===== config.mk =====
export PLATFORM = asap7
export DESIGN_NAME = vga_draw_arbiter
export DESIGN_NICKNAME = d
export VERILOG_FILES = /design/src/rtl/vga_draw_pkg.sv /design/src/rtl/vga_arb_pick.sv /design/src/rtl/vga_draw_arbiter.sv
export SDC_FILE = /design/constraint.sdc
export NUM_CORES = 1
export LEC_CHECK = 0
export BUFFER_PORTS_ARGS = -buffer_cell BUFx2_ASAP7_75t_R
export CAP_MARGIN = 20
export CORE_ASPECT_RATIO = 1.4
export CORE_UTILIZATION = 48
export CORNER = BC
export DETAILED_ROUTE_END_ITERATION = 8
export GPL_TIMING_DRIVEN = 0
export PLACE_DENSITY = 0.93
export SETUP_SLACK_MARGIN = 5.0
export SLEW_MARGIN = 0
export SYNTH_ARGS = -nofsm -noshare
export SYNTH_HDL_FRONTEND = slang
export SYNTH_HIERARCHICAL = 1
export SYNTH_MINIMUM_KEEP_SIZE = 0
export SYNTH_SLANG_ARGS = --single-unit

===== constraint.sdc =====
# times in ps, capacitances in fF
create_clock -name clock -period 195 [get_ports clock]
set_input_delay 19.5 -clock clock [delete_from_list [all_inputs] [get_ports clock]]
set_output_delay 19.5 -clock clock [all_outputs]
set_load 2 [all_outputs]

===== src/rtl/vga_draw_pkg.sv =====
// ---------------------------------------------------------------------------
// vga_draw_pkg
// Shared constants and types for the VGA pixel-write arbiter slice.
//   MODE_FIXED / MODE_RR   : arbitration policy selectors
//   SCREEN_W_DEF/H_DEF     : default visible area (used by the clip option)
//   X_W_DEF/Y_W_DEF/...    : default vga_adapter coordinate/colour widths
//   arb_state_e            : arbiter FSM state encoding
// ---------------------------------------------------------------------------
package vga_draw_pkg;

    localparam int MODE_FIXED   = 0;
    localparam int MODE_RR      = 1;

    localparam int SCREEN_W_DEF = 320;
    localparam int SCREEN_H_DEF = 240;

    localparam int X_W_DEF      = 9;
    localparam int Y_W_DEF      = 8;
    localparam int COLOR_W_DEF  = 3;

    // owner index width covers up to 8 channels
    localparam int OWNER_W      = 3;
    localparam int CNT_W        = 16;

    typedef enum logic {
        ST_IDLE  = 1'b0,
        ST_GRANT = 1'b1
    } arb_state_e;

endpackage


===== src/rtl/vga_arb_pick.sv =====
// ---------------------------------------------------------------------------
// vga_arb_pick
// Combinational winner select for the pixel-write arbiter.
//   MODE_FIXED : lowest requesting index wins.
//   MODE_RR    : first requester at or after rr_ptr, wrapping modulo NUM_CH.
// Ports:
//   req         in  NUM_CH   per-channel request
//   rr_ptr      in  3        round-robin start index (ignored in fixed mode)
//   pick_onehot out NUM_CH   one-hot winner, all zero when nobody requests
//   pick_idx    out 3        winner index, 0 when nobody requests
// ---------------------------------------------------------------------------
module vga_arb_pick
    import vga_draw_pkg::*;
#(
    parameter int NUM_CH = 2,
    parameter int MODE   = MODE_FIXED
) (
    input  logic [NUM_CH-1:0]  req,
    input  logic [OWNER_W-1:0] rr_ptr,
    output logic [NUM_CH-1:0]  pick_onehot,
    output logic [OWNER_W-1:0] pick_idx
);

    always_comb begin
        int   cand;
        logic found;
        cand        = 0;
        found       = 1'b0;
        pick_onehot = '0;
        pick_idx    = '0;
        for (int k = 0; k < NUM_CH; k++) begin
            if (MODE == MODE_RR) begin
                cand = (int'(rr_ptr) + k) % NUM_CH;
            end else begin
                cand = k;
            end
            // compare against constant j so every select stays static
            for (int j = 0; j < NUM_CH; j++) begin
                if (!found && (j == cand) && req[j]) begin
                    found          = 1'b1;
                    pick_onehot[j] = 1'b1;
                    pick_idx       = OWNER_W'(j);
                end
            end
        end
    end

endmodule


===== src/rtl/vga_draw_arbiter.sv =====
// ---------------------------------------------------------------------------
// vga_draw_arbiter
// Registered, burst-locked N-channel pixel-write arbiter feeding vga_adapter.
// A client raises req, waits for its grant bit, then presents pixels with
// valid; each consumed pixel appears on plot/x/y/colour one cycle later.
// The burst ends when the owner drops req or after MAX_BURST pixels
// (0 = unlimited); one idle cycle always separates two grants.
//
// Optional build macro: VGA_DRAW_ARBITER_CLIP_EN
//   defined   : pixels outside SCREEN_W x SCREEN_H are consumed but not
//               plotted, and counted (saturating) in clip_count.
//   undefined : every consumed pixel is plotted, clip_count is 0.
//
// Ports:
//   clock, resetn        clock / asynchronous active-low reset
//   req, valid   [N]     per-channel request and pixel-present
//   x_in/y_in/color_in   packed per-channel pixel, channel i at [i*W +: W]
//   grant        [N]     one-hot owner
//   owner        [3]     owner index, 0 when idle
//   busy                 a grant is active
//   plot, x, y, colour   vga_adapter write port
//   clip_count   [16]    pixels dropped by clipping
// ---------------------------------------------------------------------------
module vga_draw_arbiter
    import vga_draw_pkg::*;
#(
    parameter int NUM_CH    = 2,
    parameter int X_W       = X_W_DEF,
    parameter int Y_W       = Y_W_DEF,
    parameter int COLOR_W   = COLOR_W_DEF,
    parameter int MODE      = MODE_FIXED,
    parameter int MAX_BURST = 0,
    parameter int SCREEN_W  = SCREEN_W_DEF,
    parameter int SCREEN_H  = SCREEN_H_DEF
) (
    input  logic                        clock,
    input  logic                        resetn,
    input  logic [NUM_CH-1:0]           req,
    input  logic [NUM_CH-1:0]           valid,
    input  logic [NUM_CH*X_W-1:0]       x_in,
    input  logic [NUM_CH*Y_W-1:0]       y_in,
    input  logic [NUM_CH*COLOR_W-1:0]   color_in,
    output logic [NUM_CH-1:0]           grant,
    output logic [OWNER_W-1:0]          owner,
    output logic                        busy,
    output logic                        plot,
    output logic [X_W-1:0]              x,
    output logic [Y_W-1:0]              y,
    output logic [COLOR_W-1:0]          colour,
    output logic [CNT_W-1:0]            clip_count
);

    if (NUM_CH < 2 || NUM_CH > 8 || MODE < MODE_FIXED || MODE > MODE_RR ||
        MAX_BURST < 0 || SCREEN_W < 1 || SCREEN_H < 1) begin : g_bad_cfg
        $error("vga_draw_arbiter: unsupported parameter set");
    end

    localparam logic [CNT_W-1:0] BURST_LIMIT = CNT_W'(MAX_BURST);

    function automatic logic [CNT_W-1:0] sat_inc(input logic [CNT_W-1:0] v);
        return (v == {CNT_W{1'b1}}) ? v : v + 1'b1;
    endfunction

    function automatic logic [OWNER_W-1:0] ptr_after(input logic [OWNER_W-1:0] p);
        return (int'(p) + 1 >= NUM_CH) ? '0 : p + 1'b1;
    endfunction

    arb_state_e           state, state_nxt;
    logic [NUM_CH-1:0]    grant_nxt;
    logic [OWNER_W-1:0]   owner_nxt;
    logic                 busy_nxt;
    logic                 plot_nxt;
    logic [X_W-1:0]       x_nxt;
    logic [Y_W-1:0]       y_nxt;
    logic [COLOR_W-1:0]   colour_nxt;
    logic [CNT_W-1:0]     burst_cnt, burst_cnt_nxt, burst_inc;
    logic [OWNER_W-1:0]   rr_ptr, rr_ptr_nxt;
    logic [NUM_CH-1:0]    pick_onehot;
    logic [OWNER_W-1:0]   pick_idx;

    logic                 consume;
    logic                 own_req;
    logic                 burst_hit;
    logic                 clip_hit;
    logic [X_W-1:0]       own_x;
    logic [Y_W-1:0]       own_y;
    logic [COLOR_W-1:0]   own_c;

    vga_arb_pick #(
        .NUM_CH (NUM_CH),
        .MODE   (MODE)
    ) u_pick (
        .req         (req),
        .rr_ptr      (rr_ptr),
        .pick_onehot (pick_onehot),
        .pick_idx    (pick_idx)
    );

    // grant is all-zero outside GRANT, so these are naturally gated by state
    assign consume   = |(grant & valid);
    assign own_req   = |(grant & req);
    assign burst_inc = sat_inc(burst_cnt);
    assign burst_hit = (MAX_BURST != 0) && consume && (burst_inc >= BURST_LIMIT);

    // one-hot OR mux of the owner's pixel
    always_comb begin
        own_x = '0;
        own_y = '0;
        own_c = '0;
        for (int i = 0; i < NUM_CH; i++) begin
            if (grant[i]) begin
                own_x = own_x | x_in[i*X_W +: X_W];
                own_y = own_y | y_in[i*Y_W +: Y_W];
                own_c = own_c | color_in[i*COLOR_W +: COLOR_W];
            end
        end
    end

`ifdef VGA_DRAW_ARBITER_CLIP_EN
    localparam logic [X_W:0] X_LIM = (X_W+1)'(SCREEN_W);
    localparam logic [Y_W:0] Y_LIM = (Y_W+1)'(SCREEN_H);

    assign clip_hit = consume &&
                      (({1'b0, own_x} >= X_LIM) || ({1'b0, own_y} >= Y_LIM));

    always_ff @(posedge clock or negedge resetn) begin
        if (!resetn) begin
            clip_count <= '0;
        end else if (clip_hit) begin
            clip_count <= sat_inc(clip_count);
        end
    end
`else
    assign clip_hit   = 1'b0;
    assign clip_count = '0;
`endif

    always_comb begin
        state_nxt     = state;
        grant_nxt     = grant;
        owner_nxt     = owner;
        busy_nxt      = busy;
        plot_nxt      = 1'b0;
        x_nxt         = x;
        y_nxt         = y;
        colour_nxt    = colour;
        burst_cnt_nxt = burst_cnt;
        rr_ptr_nxt    = rr_ptr;
        case (state)
            ST_IDLE: begin
                if (|req) begin
                    state_nxt     = ST_GRANT;
                    grant_nxt     = pick_onehot;
                    owner_nxt     = pick_idx;
                    busy_nxt      = 1'b1;
                    burst_cnt_nxt = '0;
                end
            end
            ST_GRANT: begin
                if (consume) begin
                    burst_cnt_nxt = burst_inc;
                    plot_nxt      = !clip_hit;
                    if (!clip_hit) begin
                        x_nxt      = own_x;
                        y_nxt      = own_y;
                        colour_nxt = own_c;
                    end
                end
                // a pixel consumed on the exit cycle is still plotted above
                if (!own_req || burst_hit) begin
                    state_nxt = ST_IDLE;
                    grant_nxt = '0;
                    owner_nxt = '0;
                    busy_nxt  = 1'b0;
                    if (MODE == MODE_RR) begin
                        rr_ptr_nxt = ptr_after(owner);
                    end
                end
            end
            default: begin
                state_nxt = ST_IDLE;
            end
        endcase
    end

    // stage p0 -> p1: arbitration decision and pixel register
    always_ff @(posedge clock or negedge resetn) begin
        if (!resetn) begin
            state     <= ST_IDLE;
            grant     <= '0;
            owner     <= '0;
            busy      <= 1'b0;
            plot      <= 1'b0;
            x         <= '0;
            y         <= '0;
            colour    <= '0;
            burst_cnt <= '0;
            rr_ptr    <= '0;
        end else begin
            state     <= state_nxt;
            grant     <= grant_nxt;
            owner     <= owner_nxt;
            busy      <= busy_nxt;
            plot      <= plot_nxt;
            x         <= x_nxt;
            y         <= y_nxt;
            colour    <= colour_nxt;
            burst_cnt <= burst_cnt_nxt;
            rr_ptr    <= rr_ptr_nxt;
        end
    end

endmodule


==> results by group, run 1 <==
Floorplan
  – Die width: 7.89 µm
  – Core Area: 47.2 µm²
  – Boundary Pins: 89
  – Core Rows: 30
  – Initial Util: 0.494
  – DIE HEIGHT: 10.2 µm
  – Die area: 80.9 µm²

Worst setup path
  – FF-to-FF setup slack: 38 ps
  – Arrival time at the worst endpoint: 144 ps
  – Slowest CP cell: DFFASRHQNx1
  – Startpoint types: register
  – R2R Path End: y[5]$_DFFE_PN0P_
  – FF-to-FF path depth: 5
  – Max incr delay on CP: 57 ps
  – Worst r2r src: grant[1]$_DFFE_PN0P_
  – CP max FO: 10
  – Crit Path Category: reg -> out
  – Crit-path cells: INVx4 > BUFx3 > BUFx2
  – WP data required: 176 ps
  – CP Capture Type: primary output

Pwr
  – VDD IR max: 14500 µV
  – P per Cell Area: 38600 nW/µm²
  – Leak: 14.5 nW

Synthesis
  – Yosys reg bits: 28
  – Post-synthesis xor/xnor area fraction: 0
  – Post-synthesis adder-cell area fraction: 0
  – Post-Syn Instances: 171
  – Sequential fraction of the synthesis area: 0.455
  – Post-synthesis compound-gate area fraction: 0.259
  – Syn_area_per_cell: 0.136 µm²
  – Synthesized area: 23.3 µm²
  – Post-synth cell types: 20
  – Simple-gate portion of the synthesized area: 0.111
  – Synth warn: 33
  – Share of synthesized registers carrying an async set or reset: 1.00
  – Most used DFF post-synth: DFFASRHQNx1
  – Combinational family with the most area after synthesis: compound AO/OA/AOI/OAI gates

STA
  – Setup violators final: 0
  – Final Hold Vio Count: 0
  – Normalized max-slew margin: 0.713
  – Layout Skew: 2.75 ps
  – Setup TNS: 0 ps
  – RSZ-0062 raised after global routing: no
  – Max Freq: 6100 MHz
  – Pins Over Slew Limit: 0
  – Min Tclk post-route: 164 ps
  – Worst-margin pin slew: 92.0 ps
  – Tcrit/Tclk final: 0.840

Global routing
  – Total global routing overflow: 0
  – Largest net degree at the start of global routing: 29
  – First-pass GRT wire length: 818 µm
  – Vias in the first global route: 1942
  – Total GRT Usage: 0.0818

Clock tree
  – Post-CTS setup buffers: 0
  – Cts hold-fix bufs: 1
  – Clk sinks: 28
  – CTS tree: done
  – Resize count post-CTS: 0
  – Clk buf depth: 2
  – H-tree levels: 1
  – Worst-Skew Late Latency: 37 ps
  – Total CTS buffers: 3
  – Worst-path clk slew: 33 ps
  – CTS Root Cell: BUFx2

Finish
  – Commonest cells after routing, fill and taps aside: BUFx2, DFFASRHQNx1, TIEHIx1
  – Ant. Diodes: 0
  – Fraction of layout cells with a size suffix above 1: 0.469
  – NumNets Final: 338
  – Area grow syn2layout: 39.3%
  – Footprint of the multi-input gates: 8.65 µm²
  – Filler cells: 276
  – Final Util: 0.688
  – Final std cells w/o fill: 350
  – Register Area: 10.6 µm²
  – Most common cell after layout, fill and taps aside: BUFx2

Drt
  – Routed wire per std cell: 1.50 µm
  – Initial DRC Count: 50
  – Post-route DRC violation count: 0
  – Detail Route Antenna Nets: 0
  – DR vias/cell: 5.48
  – Total Wirelength: 524 µm
  – Vias after detailed routing: 1919
  – Drt pass-1 iters: 2

Status
  – Status: complete, no violations

Placement
  – Input/output buffers: 72
  – Placer Congestion: 0.486
  – Post-Place Cells: 346
  – HPWL Detailed: 429 µm

Worst hold path
  – Min-delay worst type: in -> async

Flow run
  – Max-cap violations: 0
-- metal layers --
metal / wire length (µm) / GRT usage
M4: 58 / 0.0342
M3: 264 / 0.178
M6: 0 / 0
M7: 0 / 0
M2: 150 / 0.145
M5: 50 / 0.0417
-- cell families after synthesis --
logic type / Yosys count
buf+inv: 60
compound gates: 51
simple gates: 29
flops: 28
other cells: 3
-- sequential cells by signal, summed over array words and instances (netlist names) --
name and count:
grant 2, busy 1, plot 1, y 8, colour 3, owner 3, state 1, x 9
-- final cells by class --
class	instances	share of cell area
multi-input cells	80	0.266
clock buffers	3	0.00673
plain buffers	32	0.0808
repair buffers	73	0.164
flip-flops and latches	28	0.327
tie cells	46	0.0619
inverters	28	0.0404
well taps	60	0.0538
-- per-stage QoR --
step                power (mW)  instance area, µm²  hold WS, ps  setup slack [ps]
global route              1.30                32.5        0.765              26.9
CTS                       1.25                32.5         2.31              32.2
global placement          1.17                32.2         35.8              42.9
detailed placement        1.18                32.2         36.4              42.2
floorplan                0.981                25.2         2.60              53.1
finish                    1.25                32.5        0.940              31.2
-- cell usage after synthesis, types with 2 or more instances --
library cell | number | area (µm²)
AO21x1 | 2 | 0.175
AO22x1 | 26 | 3.41
BUFx2 | 22 | 1.60
BUFx3 | 7 | 0.612
BUFx6f | 2 | 0.292
DFFASRHQNx1 | 28 | 10.6
INVx1 | 25 | 1.09
NOR2x1 | 6 | 0.525
OA21x2 | 21 | 2.14
OR2x2 | 2 | 0.175
OR3x1 | 20 | 1.75
TIELOx1 | 2 | 0.0875
-- where the power goes --
part,switching (mW),internal (mW),total [mW]
combinational,0.365,0.384,0.749
clock,0.0613,0.0213,0.0826
sequential,0.0441,0.378,0.422
-- critical path: cells and delay by family (launching register included) --
| family | cells | cell delay [ps] |
|---|---|---|
| buf+inv | 3 | 49 |
| flops | 1 | 57 |
-- worst max path at each step --
stage | from | depth (start not counted) | slack (ps) | endpoint
after floorplan | grant[1]$_DFFE_PN0P_ | 5 | 53 | colour[0]$_DFFE_PN0P_
after global routing | grant[0]$_DFFE_PN0P_ | 3 | 27 | grant[0]
final | grant[0]$_DFFE_PN0P_ | 3 | 31 | grant[0]
after detailed placement | grant[1]$_DFFE_PN0P_ | 5 | 42 | y[1]$_DFFE_PN0P_
after CTS | grant[0]$_DFFE_PN0P_ | 3 | 32 | grant[0]
after global placement | grant[1]$_DFFE_PN0P_ | 5 | 43 | colour[0]$_DFFE_PN0P_
No activity file was read; power rests on OpenSTA's default activity.
==> run 2: changes to the inputs <==
==> constraint.sdc (replaced) <==
# times in ps, capacitances in fF
create_clock -name clock -period 160 [get_ports clock]
set_input_delay 16 -clock clock [delete_from_list [all_inputs] [get_ports clock]]
set_output_delay 16 -clock clock [all_outputs]
set_load 2 [all_outputs]
==> results by group, run 2 (synthesis gave the netlist of run 1 again) <==
Status
  – Status: complete, no violations (unchanged)

Drt
  – Initial DRC Count: 23 (was 50)
  – Total Wirelength: 543 µm (was 524 µm)
  – Drt pass-1 iters: 2 (unchanged)
  – Post-route DRC violation count: 0 (unchanged)
  – Vias after detailed routing: 1965 (was 1919)
  – DR vias/cell: 5.44 (was 5.48)
  – Detail Route Antenna Nets: 0 (unchanged)
  – Routed wire per std cell: 1.50 µm (about the same)

Finish
  – Area grow syn2layout: 44.2% (was 39.3%)
  – Biggest register: x (unchanged)
  – Fraction of layout cells with a size suffix above 1: 0.488 (was 0.469)
  – Most common cell after layout, fill and taps aside: BUFx2 (unchanged)
  – Max reg flops: 9 (unchanged)
  – NumNets Final: 349 (was 338)
  – Top flop regs: x x9, y x8 (unchanged)
  – Ant. Diodes: 0 (unchanged)
  – Commonest cells after routing, fill and taps aside: BUFx2, DFFASRHQNx1, TIEHIx1 (unchanged)

STA
  – WHS: 7.60 ps (was 0.940 ps)
  – Setup TNS: 0 ps (unchanged)
  – Tcrit/Tclk final: 0.949
  – Setup violators final: 0 (unchanged)
  – Final Hold Vio Count: 0 (unchanged)
  – Normalized max-slew margin: 0.748 (was 0.713)
  – Min Tclk post-route: 152 ps
  – RSZ-0062 raised after global routing: yes (was no)
  – Max Freq: 6590 MHz
  – Layout Skew: 2.78 ps (was 2.75 ps)
  – Pins Over Slew Limit: 0 (unchanged)
  – Worst-margin pin slew: 80.6 ps (was 92.0 ps)

Floorplan
  – DIE HEIGHT: 10.2 µm (unchanged)
  – Boundary Pins: 89 (unchanged)
  – Die width: 7.89 µm (unchanged)
  – Die area: 80.9 µm² (unchanged)
  – Initial Util: 0.494 (unchanged)
  – Core Rows: 30 (unchanged)
  – Core Area: 47.2 µm² (unchanged)

Worst setup path
  – Crit-path cells: INVx3 > BUFx6f > BUFx4f > AO22x1 > OR3x1 > OA21x2 (was INVx4 > BUFx3 > BUFx2)
  – Max incr delay on CP: 53 ps (was 57 ps)
  – Crit Path Category: reg -> reg (was reg -> out)
  – CP Capture Type: register (was primary output)
  – Arrival time at the worst endpoint: 178 ps (was 144 ps)
  – CP max FO: 7 (was 10)
  – FF-to-FF setup slack: 8 ps (was 38 ps)
  – Startpoint types: register (unchanged)
  – WP data required: 186 ps (was 176 ps)
  – Slowest CP cell: DFFASRHQNx1 (unchanged)

Pwr
  – Switching share of power: 0.369 (was 0.375)
  – VDD IR max: 20300 µV (was 14500 µV)
  – Power Internal: 1.01 mW (was 783 µW)
  – Leak: 15.6 nW (was 14.5 nW)
  – Clock Power Share: 0.063 (was 0.066)
  – Logic gate share of total power: 0.615 (was 0.597)
  – P per Cell Area: 47300 nW/µm² (was 38600 nW/µm²)
  – Register share of total power: 0.322 (was 0.337)
  – Switching power total: 587 µW (was 470 µW)

Global routing
  – Vias in the first global route: 1976 (was 1942)
  – Largest net degree at the start of global routing: 27 (was 29)
  – Total GRT Usage: 0.0829 (was 0.0818)
  – First-pass GRT wire length: 830 µm (was 818 µm)
  – Total global routing overflow: 0 (unchanged)

Clock tree
  – H-tree levels: 1 (unchanged)
  – CTS Root Cell: BUFx2 (unchanged)
  – Worst-path clk slew: 32 ps (was 33 ps)
  – Clk sinks: 28 (unchanged)
  – Clk buf depth: 2 (unchanged)
  – Worst-Skew Late Latency: 37 ps (about the same)
  – CTS tree: done (unchanged)
  – Total CTS buffers: 3 (unchanged)

Worst hold path
  – Min-delay worst type: in -> reg (was in -> async)

Placement
  – Placer Congestion: 0.486 (unchanged)
  – Input/output buffers: 72 (unchanged)
  – HPWL Detailed: 429 µm (unchanged)

Flow run
  – Max-cap violations: 0 (unchanged)
-- run 2: cell types whose count changed in the layout (fill, tap and decap cells not counted) --
| cell | before | now |
|---|---|---|
| BUFx2 | 98 | 101 |
| BUFx6f | 2 | 5 |
| BUFx3 | 7 | 10 |
| BUFx4f | 1 | 3 |
-- run 2: through the flow --
| stage | std cells | power (mW) | setup slack, ps | cell area, µm² | util |
|---|---|---|---|---|---|
| 2_1_floorplan | 214 | 1.20 | 18.1 | 25.2 | - |
| 3_3_place_gp | 346 | 1.42 | 7.92 | 32.2 | 0.682 |
| 3_5_place_dp | 346 | 1.44 | 7.23 | 32.2 | 0.682 |
| 4_1_cts | 356 | 1.56 | 5.71 | 33.1 | 0.700 |
| 5_1_grt | 361 | 1.65 | 4.43 | 33.7 | 0.712 |
| 6_report | 361 | 1.59 | 8.16 | 33.7 | 0.712 |
-- run 2: metal layers --
layer / up-vias / wire, µm / GRT usage
M7: - / 0 / 0
M5: 0 / 48 / 0.0417
M6: 0 / 0 / 0
M1: 765 / - / -
M3: 154 / 281 / 0.183
M2: 988 / 151 / 0.144
M4: 58 / 62 / 0.0342
-- run 2: area by class of cell --
type | count | area [µm²]
fillers | 272 | 13.6
tie cells | 46 | 2.01
repair buffers | 84 | 6.34
well taps | 60 | 1.75
clock buffers | 3 | 0.219
flip-flops and latches | 28 | 10.6
plain buffers | 32 | 2.76
inverters | 28 | 1.31
multi-input cells | 80 | 8.65
-- run 2: critical path: cells and delay by family (launching register included) --
family,cells,cell delay (ps)
AOI/OAI and AO/OA,2,31
buffers and inverters,3,44
DFF,1,53
and+or+nand+nor,1,11
-- run 2: power by group through the flow --
stage               Sequential (mW)  Combinational [mW]  Clock, mW
finish                        0.513               0.979      0.100
global route                  0.519                1.02      0.106
CTS                           0.513               0.945     0.0995
detailed placement            0.523               0.912          0
global placement              0.521               0.902          0
floorplan                     0.517               0.679          0
-- run 2: repair_timing --
action | 4_1_cts | 5_1_grt
hold buffers | 5 | 0
gates cloned | 0 | 2
endpoints found under the hold margin | 29 | 0
setup endpoints to repair | 11 | 12
gates resized for setup | 3 | 7
pin swaps | 0 | 3
setup buffers | 2 | 3
-- run 2: final timing paths --
kind	start	to	cells past startpoint
setup / recovery	grant[1]$_DFFE_PN0P_	x[7]$_DFFE_PN0P_	6
hold / removal	req[1]	owner[0]$_DFFE_PN0P_	3
setup reg to reg	grant[1]$_DFFE_PN0P_	x[7]$_DFFE_PN0P_	6
hold reg to reg	y[7]$_DFFE_PN0P_	y[7]$_DFFE_PN0P_	2
max in group asynchronous	resetn	plot$_DFF_PN0_	4
min in group asynchronous	resetn	y[4]$_DFFE_PN0P_	3
==> run 3: changes to the inputs <==
--- a/config.mk
+++ b/config.mk
@@ -13,7 +13,7 @@
 export DETAILED_ROUTE_END_ITERATION = 8
 export GPL_TIMING_DRIVEN = 0
 export PLACE_DENSITY = 0.93
-export SETUP_SLACK_MARGIN = 5.0
+export SETUP_SLACK_MARGIN = 30.0
 export SLEW_MARGIN = 0
 export SYNTH_ARGS = -nofsm -noshare
 export SYNTH_HDL_FRONTEND = slang
==> results by group, run 3 (synthesis gave the netlist of run 1 again) <==
Pwr
  – Leak: 15.8 nW (was 15.6 nW)
  – Final total power: 1.60 mW (was 1.59 mW)
  – P per Cell Area: 47400 nW/µm² (was 47300 nW/µm²)
  – VDD IR max: 21600 µV (was 20300 µV)

Floorplan
  – Core Area: 47.2 µm² (unchanged)
  – Core Rows: 30 (unchanged)
  – Die area: 80.9 µm² (unchanged)
  – Boundary Pins: 89 (unchanged)
  – Initial Util: 0.494 (unchanged)
  – DIE HEIGHT: 10.2 µm (unchanged)
  – Die width: 7.89 µm (unchanged)

Finish
  – Final Util: 0.715 (was 0.712)
  – Area grow syn2layout: 44.8% (was 44.2%)
  – Commonest cells after routing, fill and taps aside: BUFx2, DFFASRHQNx1, TIEHIx1 (unchanged)
  – Max reg flops: 9 (unchanged)
  – NumNets Final: 350 (was 349)
  – Fraction of layout cells with a size suffix above 1: 0.490 (was 0.488)
  – Cell area after layout: 33.8 µm² (was 33.7 µm²)
  – Ant. Diodes: 0 (unchanged)
  – Top flop regs: x x9, y x8 (unchanged)
  – Biggest register: x (unchanged)
  – Most common cell after layout, fill and taps aside: BUFx2 (unchanged)

Worst setup path
  – Startpoint types: register (unchanged)
  – CP max FO: 7 (unchanged)
  – R2R Path End: x[1]$_DFFE_PN0P_ (was x[7]$_DFFE_PN0P_)
  – Worst r2r src: grant[1]$_DFFE_PN0P_ (unchanged)
  – FF-to-FF path depth: 5 (was 6)
  – WP data required: 144 ps (was 186 ps)
  – FF-to-FF setup slack: 9 ps (was 8 ps)
  – Crit Path Category: reg -> out (was reg -> reg)
  – CP Capture Type: primary output (was register)
  – Arrival time at the worst endpoint: 135 ps (was 178 ps)

Clock tree
  – H-tree levels: 1 (unchanged)
  – CTS Root Cell: BUFx2 (unchanged)
  – Worst-path clk slew: 32 ps (about the same)
  – CTS tree: done (unchanged)
  – Worst-Skew Late Latency: 37 ps (about the same)
  – Clk sinks: 28 (unchanged)
  – Clk buf depth: 2 (unchanged)
  – Total CTS buffers: 3 (unchanged)

Placement
  – HPWL Detailed: 432 µm (was 429 µm)
  – Pre-CTS WS: 10.0 ps (was 7.23 ps)
  – Input/output buffers: 72 (unchanged)
  – Placer Congestion: 0.488 (was 0.486)
  – Post-Place Cell Area: 32.2 µm² (about the same)

Drt
  – DR vias/cell: 5.49 (was 5.44)
  – DR WL M4: 61 µm (was 62 µm)
  – Total Wirelength: 559 µm (was 543 µm)
  – Routed wl M3: 287 µm (was 281 µm)
  – Initial DRC Count: 15 (was 23)
  – M2 WL: 147 µm (was 151 µm)
  – Drt pass-1 iters: 2 (unchanged)
  – Detail Route Antenna Nets: 0 (unchanged)
  – Routed wire per std cell: 1.54 µm (was 1.50 µm)
  – Post-route DRC violation count: 0 (unchanged)
  – Vias after detailed routing: 1989 (was 1965)

STA
  – Layout Skew: 3.26 ps (was 2.78 ps)
  – Worst-margin pin slew: 87.8 ps (was 80.6 ps)
  – RSZ-0062 raised after global routing: yes (unchanged)
  – Pins Over Slew Limit: 0 (unchanged)
  – Tcrit/Tclk final: 0.944 (was 0.949)
  – Normalized max-slew margin: 0.726 (was 0.748)
  – Setup TNS: 0 ps (unchanged)
  – Min Tclk post-route: 151 ps (was 152 ps)
  – Setup violators final: 0 (unchanged)
  – Setup ws final: 8.90 ps (was 8.16 ps)
  – Final Hold Vio Count: 0 (unchanged)
  – Max Freq: 6620 MHz (was 6590 MHz)

Status
  – Status: complete, no violations (unchanged)

Global routing
  – Vias in the first global route: 2015 (was 1976)
  – First-pass GRT wire length: 853 µm (was 830 µm)
  – Total GRT Usage: 0.0863 (was 0.0829)
  – Total global routing overflow: 0 (unchanged)
  – Largest net degree at the start of global routing: 29 (was 27)

Worst hold path
  – Min-delay worst type: in -> async (was in -> reg)

Flow run
  – Max-cap violations: 0 (unchanged)
==> run 3: cell types whose count changed in the layout (fill, tap and decap cells not counted) <==
cell / change
BUFx2: -2
BUFx3: +4
BUFx4f: -2
BUFx6f: +1
==> run 3: worst max-delay path by stage <==
stage | start | to | slack [ps] | cells after the start
finish | grant[1]$_DFFE_PN0P_ | grant[1] | 9 | 3
global placement | grant[1]$_DFFE_PN0P_ | colour[0]$_DFFE_PN0P_ | 11 | 5
detailed placement | grant[1]$_DFFE_PN0P_ | colour[0]$_DFFE_PN0P_ | 10 | 5
floorplan | grant[1]$_DFFE_PN0P_ | colour[0]$_DFFE_PN0P_ | 20 | 5
CTS | grant[1]$_DFFE_PN0P_ | grant[1] | 10 | 3
global route | grant[1]$_DFFE_PN0P_ | grant[1] | 4 | 3
==> run 3: worst max-delay path, stage by stage, from the launching register on <==
cell         delay, ps
DFFASRHQNx1         53
INVx3               15
BUFx6f              16
BUFx6f              12
==> run 3: through the flow <==
stage                     hold WS (ps)  cells
after floorplan                 -0.903    214
after global placement            32.0    346
after detailed placement          32.6    346
after CTS                       0.0847    357
after global routing              9.37    362
final                             9.86    362
==> run 3: area by class of cell <==
cell class              count  area [µm²]
plain buffers              32        2.76
repair buffers             85        6.46
fillers                   283        13.5
flip-flops and latches     28        10.6
clock buffers               3       0.219
tie cells                  46        2.01
inverters                  28        1.31
multi-input cells          80        8.65
well taps                  60        1.75
==> run 3: metal layers <==
metal | track usage | up-vias | share of wire
M1 | - | 767 | -
M2 | 0.149 | 998 | 0.26
M3 | 0.188 | 154 | 0.51
M4 | 0.0267 | 66 | 0.11
M5 | 0.0568 | 4 | 0.11
M6 | 0 | 0 | 0
M7 | 0 | - | 0
==> run 3: where the power goes <==
part	internal, mW	switching [mW]	total [mW]
clock	0.0259	0.0727	0.0986
combinational	0.528	0.463	0.992
sequential	0.461	0.0509	0.511
total	1.01	0.587	1.60
==> run 3: repair_timing <==
action                                  in CTS  in global routing
endpoints found under the setup margin      29                 34
hold endpoints to repair                    29                  2
gates cloned                                 2                  0
hold buffers                                 4                  1
setup buffers                                2                  4
resized for setup                            9                  2
